$ cat src/rtl/mux_pkg.sv
// Shared types and constants for the registered N-to-1 sampling mux.
package mux_pkg;

    typedef enum logic {IDLE, HOLD} mux_state_t;

    localparam logic MUX_MODE_MANUAL = 1'b0;
    localparam logic MUX_MODE_SCAN   = 1'b1;

endpackage

$ cat src/rtl/scan_ptr.sv
// Round-robin scan pointer: advances on adv, wraps at N_CH-1 with a one-cycle
// wrap pulse, and restarts from channel 0 when restart is high.
module scan_ptr
    import mux_pkg::*;
#(
    parameter int N_CH  = 4,
    parameter int SEL_W = $clog2(N_CH)
) (
    input  logic             clk,
    input  logic             rst_n,
    input  logic             adv,
    input  logic             restart,
    output logic [SEL_W-1:0] ptr,
    output logic             wrap
);

    logic [SEL_W-1:0] ptr_q, ptr_d, cur;
    logic             wrap_q, wrap_d;

    // restart forces the current position to 0 so a same-cycle capture uses channel 0
    always_comb begin
        cur    = restart ? '0 : ptr_q;
        ptr_d  = cur;
        wrap_d = 1'b0;
        if (adv) begin
            if (cur == SEL_W'(N_CH - 1)) begin
                ptr_d  = '0;
                wrap_d = 1'b1;
            end else begin
                ptr_d = cur + SEL_W'(1);
            end
        end
    end

    always_ff @(posedge clk or negedge rst_n) begin
        if (!rst_n) begin
            ptr_q  <= '0;
            wrap_q <= 1'b0;
        end else begin
            ptr_q  <= ptr_d;
            wrap_q <= wrap_d;
        end
    end

    assign ptr  = ptr_q;
    assign wrap = wrap_q;

endmodule

$ cat src/rtl/mux_nto1_reg.sv
// Registered N-to-1 channel mux with manual/auto-scan select and valid/ready output.
// Define MUX_PARITY_EN to add the registered even-parity output out_par_o.
module mux_nto1_reg
    import mux_pkg::*;
#(
    parameter int N_CH  = 4,
    parameter int WIDTH = 1,
    parameter int SEL_W = $clog2(N_CH)
) (
    input  logic                  clk,
    input  logic                  rst_n,
    input  logic [N_CH*WIDTH-1:0] data_i,
    input  logic [SEL_W-1:0]      sel_i,
    input  logic                  mode_i,
    input  logic                  en_i,
    input  logic                  out_ready_i,
    output logic [WIDTH-1:0]      out_data_o,
    output logic [SEL_W-1:0]      out_ch_o,
    output logic                  out_valid_o,
    output logic                  sel_err_o,
    output logic                  scan_wrap_o
`ifdef MUX_PARITY_EN
    ,
    output logic                  out_par_o
`endif
);

    mux_state_t       state_q;
    logic             mode_q;
    logic             scan_mode, mode_rise, cap;
    logic [SEL_W-1:0] ptr, idx;
    logic [WIDTH-1:0] sel_data;
    logic             sel_hit;
    logic [WIDTH-1:0] data_q;
    logic [SEL_W-1:0] ch_q;
    logic             valid_q, err_q;
`ifdef MUX_PARITY_EN
    logic             par_q;
`endif

    assign scan_mode = (mode_i == MUX_MODE_SCAN);
    assign mode_rise = scan_mode && (mode_q == MUX_MODE_MANUAL);
    assign cap       = en_i && ((state_q == IDLE) || out_ready_i);
    assign idx       = scan_mode ? (mode_rise ? '0 : ptr) : sel_i;

    // An index with no matching channel yields zero data and flags the error
    always_comb begin
        sel_data = '0;
        sel_hit  = 1'b0;
        for (int k = 0; k < N_CH; k++) begin
            if (idx == k[SEL_W-1:0]) begin
                sel_data = data_i[k*WIDTH +: WIDTH];
                sel_hit  = 1'b1;
            end
        end
    end

    scan_ptr #(
        .N_CH  (N_CH),
        .SEL_W (SEL_W)
    ) u_scan_ptr (
        .clk     (clk),
        .rst_n   (rst_n),
        .adv     (cap && scan_mode),
        .restart (mode_rise),
        .ptr     (ptr),
        .wrap    (scan_wrap_o)
    );

    always_ff @(posedge clk or negedge rst_n) begin
        if (!rst_n) begin
            state_q <= IDLE;
            mode_q  <= MUX_MODE_MANUAL;
            data_q  <= '0;
            ch_q    <= '0;
            valid_q <= 1'b0;
            err_q   <= 1'b0;
`ifdef MUX_PARITY_EN
            par_q   <= 1'b0;
`endif
        end else begin
            mode_q <= mode_i;
            if (cap) begin
                data_q <= sel_data;
                ch_q   <= idx;
                err_q  <= !sel_hit;
`ifdef MUX_PARITY_EN
                par_q  <= ^sel_data;
`endif
            end
            case (state_q)
                IDLE: begin
                    if (cap) begin
                        state_q <= HOLD;
                        valid_q <= 1'b1;
                    end
                end
                HOLD: begin
                    if (out_ready_i && !en_i) begin
                        state_q <= IDLE;
                        valid_q <= 1'b0;
                    end
                end
                default: begin
                    state_q <= IDLE;
                    valid_q <= 1'b0;
                end
            endcase
        end
    end

    assign out_data_o  = data_q;
    assign out_ch_o    = ch_q;
    assign out_valid_o = valid_q;
    assign sel_err_o   = err_q;
`ifdef MUX_PARITY_EN
    assign out_par_o   = par_q;
`endif

endmodule

$ cat config.mk
export PLATFORM = ihp-sg13g2
export DESIGN_NAME = mux_nto1_reg
export DESIGN_NICKNAME = d
export VERILOG_FILES = /design/src/rtl/mux_pkg.sv /design/src/rtl/scan_ptr.sv /design/src/rtl/mux_nto1_reg.sv
export SDC_FILE = /design/constraint.sdc
export NUM_CORES = 1
export LEC_CHECK = 0
export BUFFER_PORTS_ARGS = -buffer_cell sg13g2_buf_4
export CORE_AREA = 25 25 88 91
export DETAILED_ROUTE_END_ITERATION = 16
export DIE_AREA = 0 0 113 116
export SYNTH_ARGS = -nofsm -noshare
export SYNTH_HDL_FRONTEND = slang
export SYNTH_SLANG_ARGS = --single-unit
$ cat constraint.sdc
create_clock -name clk -period 2 [get_ports clk]
set_input_delay 0 -clock clk [delete_from_list [all_inputs] [get_ports clk]]
set_output_delay 0 -clock clk [all_outputs]
set_load 0.005 [all_outputs]
# [Yosys cells after proc, flatten, opt, wreduce, memory -nomap -nowiden]
# Index checks and enable logic that the tools add are counted.
[word_totals] regBits=10 in_bits=11 output_inout_bits=6 word_cells=46
[classes] addsub=1 n_eq_ne=6 n_mux=20 bitwise_logic=2 reduce_logical=9
[ops] op="two-way mux 1 bit" n=14
[ops] op="two-way mux 2 bit" n=4
[ops] op="== test 2 bit (second input constant)" n=3
[ops] op="logical AND 1 bit" n=4
[ops] op="case mux 1 bit (2 select lines)" n=2
[ops] op="adder 2 x 1 -> 2 bit (second input constant)" n=1
[ops] op="== test 2 x 1 -> 1 bit (second input constant)" n=1
[ops] op="logical NOT 1 bit" n=2
[ops] op="logical NOT 2 bit" n=1
[ops] op="inequality test 2 x 1 -> 1 bit (second input constant)" n=1
[ops] op="inequality test 2 bit (second input constant)" n=1
[ops] op="inverter 1 bit" n=2
[ops] op="AND reduction 2 bit" n=1
[ops] op="logical OR 1 bit" n=1

# [Depth between registers and ports, before layout]
[depth] ltp_word=10 depth_mapped=4 mapped_depth_nobuf=4

# [Modules after synthesis]
# Synthesis repeated with hierarchy kept, for this count alone.
[hier_totals] cells_unflattened=38 area_unflattened_um2=762.0
[by_module_without_submodules] module="mux_nto1_reg" n_inst=1 cells_each=27 area_each_um2=526.2 seq_area_each_um2=293.9
[by_module_without_submodules] module="scan_ptr" n_inst=1 cells_each=11 area_each_um2=235.9 seq_area_each_um2=147.0

# [Least setup slack after synthesis]
# OpenSTA, ideal clock, no wires.
[synth_path] path_type="register to register" startpoint="reg mode_q" endpoint="reg data_q, in the netlist out_data_o" setup_ns=0.122 t_arrival_ns=0.712 required_ns=1.878 path_slack_ns=1.166 stages_incl_launch_ff=5 n_path_buf=0 period_less_slack_ns=0.834 path_cell_list="dfrbpq_1 > nand3_1 > o21ai_1 > mux4_1 > mux2_1"
[synth_via] elab_chain_cells=9 word_cells_on_any_way=12 classes_between="eq/ne: 3; mux: 6; bitwise: 1; reduce/logical: 2"
[synth_rtl] item="start: declaration" line_no="mux_nto1_reg.sv:29" source="logic mode_q;"
[synth_rtl] item="start signal: assignment" line_no="mux_nto1_reg.sv:82" source="mode_q <= mode_i;"
[synth_rtl] item="inverter 1 bit *" line_no="mux_nto1_reg.sv:42" source="assign mode_rise = scan_mode && (mode_q == MUX_MODE_MANUAL);"
[synth_rtl] item="logical AND 1 bit *" line_no="mux_nto1_reg.sv:42"
[synth_rtl] item="two-way mux 2 bit * (2 in a row)" line_no="mux_nto1_reg.sv:44" source="assign idx = scan_mode ? (mode_rise ? '0 : ptr) : sel_i;"
[synth_rtl] item="logical NOT 2 bit" line_no="mux_nto1_reg.sv:51" source="if (idx == k[SEL_W-1:0]) begin"
[synth_rtl] item="two-way mux 1 bit (3 in a row)" line_no="mux_nto1_reg.sv:51"
[synth_rtl] item="two-way mux 1 bit *" line_no="mux_nto1_reg.sv:51"
[synth_rtl] item="end signal: assignment" line_no="mux_nto1_reg.sv:84" source="data_q <= sel_data;"
[synth_rtl] item="end: declaration" line_no="mux_nto1_reg.sv:34" source="logic [WIDTH-1:0] data_q;"
# Every way passes the cells marked *; elsewhere a longest branch is shown, timed or not.
# A chain may end at the register's enable or synchronous reset.

# [Worst setup path after layout]
[layout_path] startpoint="in mode_i" endpoint="reg data_q, in the netlist out_data_o"
[layout_via] elab_chain_cells=8 word_cells_on_any_way=11 classes_between="eq/ne: 3; mux: 6; reduce/logical: 2"
[layout_rtl] item="start: declaration" line_no="mux_nto1_reg.sv:14" source="input logic mode_i,"
[layout_rtl] item="logical AND 1 bit" line_no="mux_nto1_reg.sv:42"
[layout_rtl] item="two-way mux 2 bit" line_no="mux_nto1_reg.sv:44"
[layout_rtl] item="two-way mux 2 bit *" line_no="mux_nto1_reg.sv:44"
[layout_rtl] item="logical NOT 2 bit" line_no="mux_nto1_reg.sv:51"
[layout_rtl] item="two-way mux 1 bit (3 in a row)" line_no="mux_nto1_reg.sv:51"
[layout_rtl] item="two-way mux 1 bit *" line_no="mux_nto1_reg.sv:51"
# Marks and branches as above.

==> results.cfg <==
[timing]
period_needed_ps = 945.7
finalClockSkew_ps = 4.097
setup_viol = 0
drv_fanout = 0
relSlewSlack_pct = 90.77
fmax_mhz = 1057
post-route-period-util_pct = 47.29
setup_tns_ps = 0
rsz0062_at_grt = no
setup_slack_ps = 1054
worst_pin_slew_ps = 231.4
finalMaxSlewViolations = 0
hold_violations = 0

[grt]
grt_max_degree = 9
antenna_found_initial = 0
grt_pass1_wl_um = 2397
gr-usage-all-layers_pct = 1.902
grt_overflow = 0
grt_pass1_vias = 326

[route]
wl_metal4_um = 3
antenna_left = 0
num_vias = 298
drt_pass1_iterations = 3
routed_via_density = 4.967
dr_wl_metal3_um = 673
drc_errors = 0
drt_wl_total_um = 1687
drt-initial-drc-count = 10
avgRoutedWirePerCell_um = 28.12
wl_metal2_um = 1010

[clocking]
ctsResizeCount = 0
numCtsBuffers = 3
cts_htree_levels = 1
cts.sinks = 9
cts_setup_buffers = 0
clockBufferDepth = 2
ctsHoldBuffers = 2
cts-root-buf = buf_2
cts_tree = done
clk_latency_ps = 160
clk_pin_slew_ps = 50

[floorplan]
io_pins = 17
tap_cells = 0
core_area_um2 = 4010
start_util_pct = 18.96
dieArea_um2 = 13110
die_w_um = 113
placementRows = 17
die_h_um = 116

[power]
fin_total_pwr_w = 0.0004078
peakVddDrop_v = 0.001173
p_leak_nw = 189.6
p_per_area_nw_per_um2 = 390.8

[final_layout]
layout_common_cells = buf_4 (15), dfrbpq_1 (9), inv_1 (4), nand2b_1 (4), o21ai_1 (4)
finalNonFillerCells = 60
drive_gt1_share_pct = 33.33
diodes = 0
syn2layout_area_growth_pct = 37.23
num-fill-cells = 283
nets = 72
final_common_cell = buf_4

[worst_setup_path]
critPathLaunchType = primary input
path_max_fanout = 6
worstReg2RegStart = mode_q$_DFF_PN0_
rr_worst_depth = 4
cp.required_ps = 2050
r2r_slack_ps = 1090
cp-startpoint = mode_i
critPathCapture = out_data_o$_DFFE_PN0P_
reg2reg_to = out_data_o$_DFFE_PN0P_
cp.arrival_ps = 1000
cp-end-kind = flop
critPathKind = primary input to flop

[placed_design]
gp_congestion = 0.4922
io_buffers = 15
pre_cts_slack_ps = 1110
place_hpwl_um = 1402
place_inst = 54

[synth]
avgSynthCellArea_um2 = 19.49
synth.yosys.warnings = 1
ys_seq_elements = 9
synth_top_cell_area_share_pct = 58.00
yosysSeqAreaShare_pct = 58.00
yosys.area.top_type = dfrbpq_1
netlist_area_um2 = 760.2
syn_nets = 50
synth.distinct_cells = 16
synth_cells = 39
yosys-top-cells-area = dfrbpq_1 (58%), mux2_1 (7.2%), mux4_1 (5.0%)

[run]
drv_cap = 0

[status]
status = finished, final reports clean

[worst_hold_path]
hold_class = primary input to flop
==> critical path, cell delays in order <==
cell,delay (ps)
dlygate4sd3_1,360
buf_4,90
o21ai_1,170
mux4_1,270
mux2_1,110
==> how the worst min path moves through the flow <==
stage,start,end,cells past startpoint
after floorplan,mode_i,mode_q$_DFF_PN0_,0
after global placement,mode_i,mode_q$_DFF_PN0_,1
after detailed placement,mode_i,mode_q$_DFF_PN0_,1
after CTS,en_i,state_q$_DFF_PN0_,2
after global routing,en_i,state_q$_DFF_PN0_,2
final,en_i,state_q$_DFF_PN0_,2
==> sequential cells by signal (all words and copies together), names as in the netlist <==
signal,count
out_valid_o,1
state_q,1
out_data_o,1
out_ch_o,2
u_scan_ptr.wrap,1
mode_q,1
u_scan_ptr.ptr,2
==> through the flow <==
stage / area (um^2) / util (%) / hold WS (ps)
after floorplan: 760.2 / - / 32.23
after global placement: 978.0 / 24.39 / 110.8
after detailed placement: 978.0 / 24.39 / 113.2
after CTS: 1043 / 26.02 / 10.10
after global routing: 1043 / 26.02 / 19.45
final: 1043 / 26.02 / 13.36
==> cells by family after synthesis <==
family / Yosys count / share of synthesized area, %
other cells: 1 / 0.9547
buf+inv: 5 / 4.057
simple gates: 12 / 13.37
compound gates: 7 / 8.831
mux: 5 / 14.80
flops: 9 / 58.00
==> final cells by class <==
type / instances / area, um^2 / area share, %
clock buffers: 3 / 27.22 / 2.609
clock inverters: 1 / 5.443 / 0.5217
inverters: 4 / 23.59 / 2.261
multi-input cells: 24 / 281.2 / 26.96
flip-flops and latches: 9 / 440.9 / 42.26
tie cells: 1 / 7.258 / 0.6957
repair buffers: 18 / 257.6 / 24.70
==> power by group <==
group,switching (W),internal (W)
sequential,0.00000847,0.000265
combinational,0.0000212,0.0000401
clock,0.0000414,0.0000314
total,0.0000710,0.000337
==> per-layer routing <==
metal | vias to the layer above | global-route usage [%] | part of all wire [%]
Metal3 | 2 | 3.108 | 40
Metal2 | 117 | 4.641 | 60
Metal1 | 179 | - | -
Metal4 | 0 | 0 | 0.18
Metal5 | - | 0 | 0
==> cells in the mapped netlist <==
cell type  n
and2_1     1
a21o_1     1
mux2_1     3
dfrbpq_1   9
mux4_1     1
nand2b_1   4
nand2_1    2
nor2_1     2
a21oi_1    2
nand3_1    3
buf_1      1
inv_2      1
inv_1      3
mux2_2     1
tielo      1
o21ai_1    4
No activity file was read; power rests on OpenSTA's default activity.
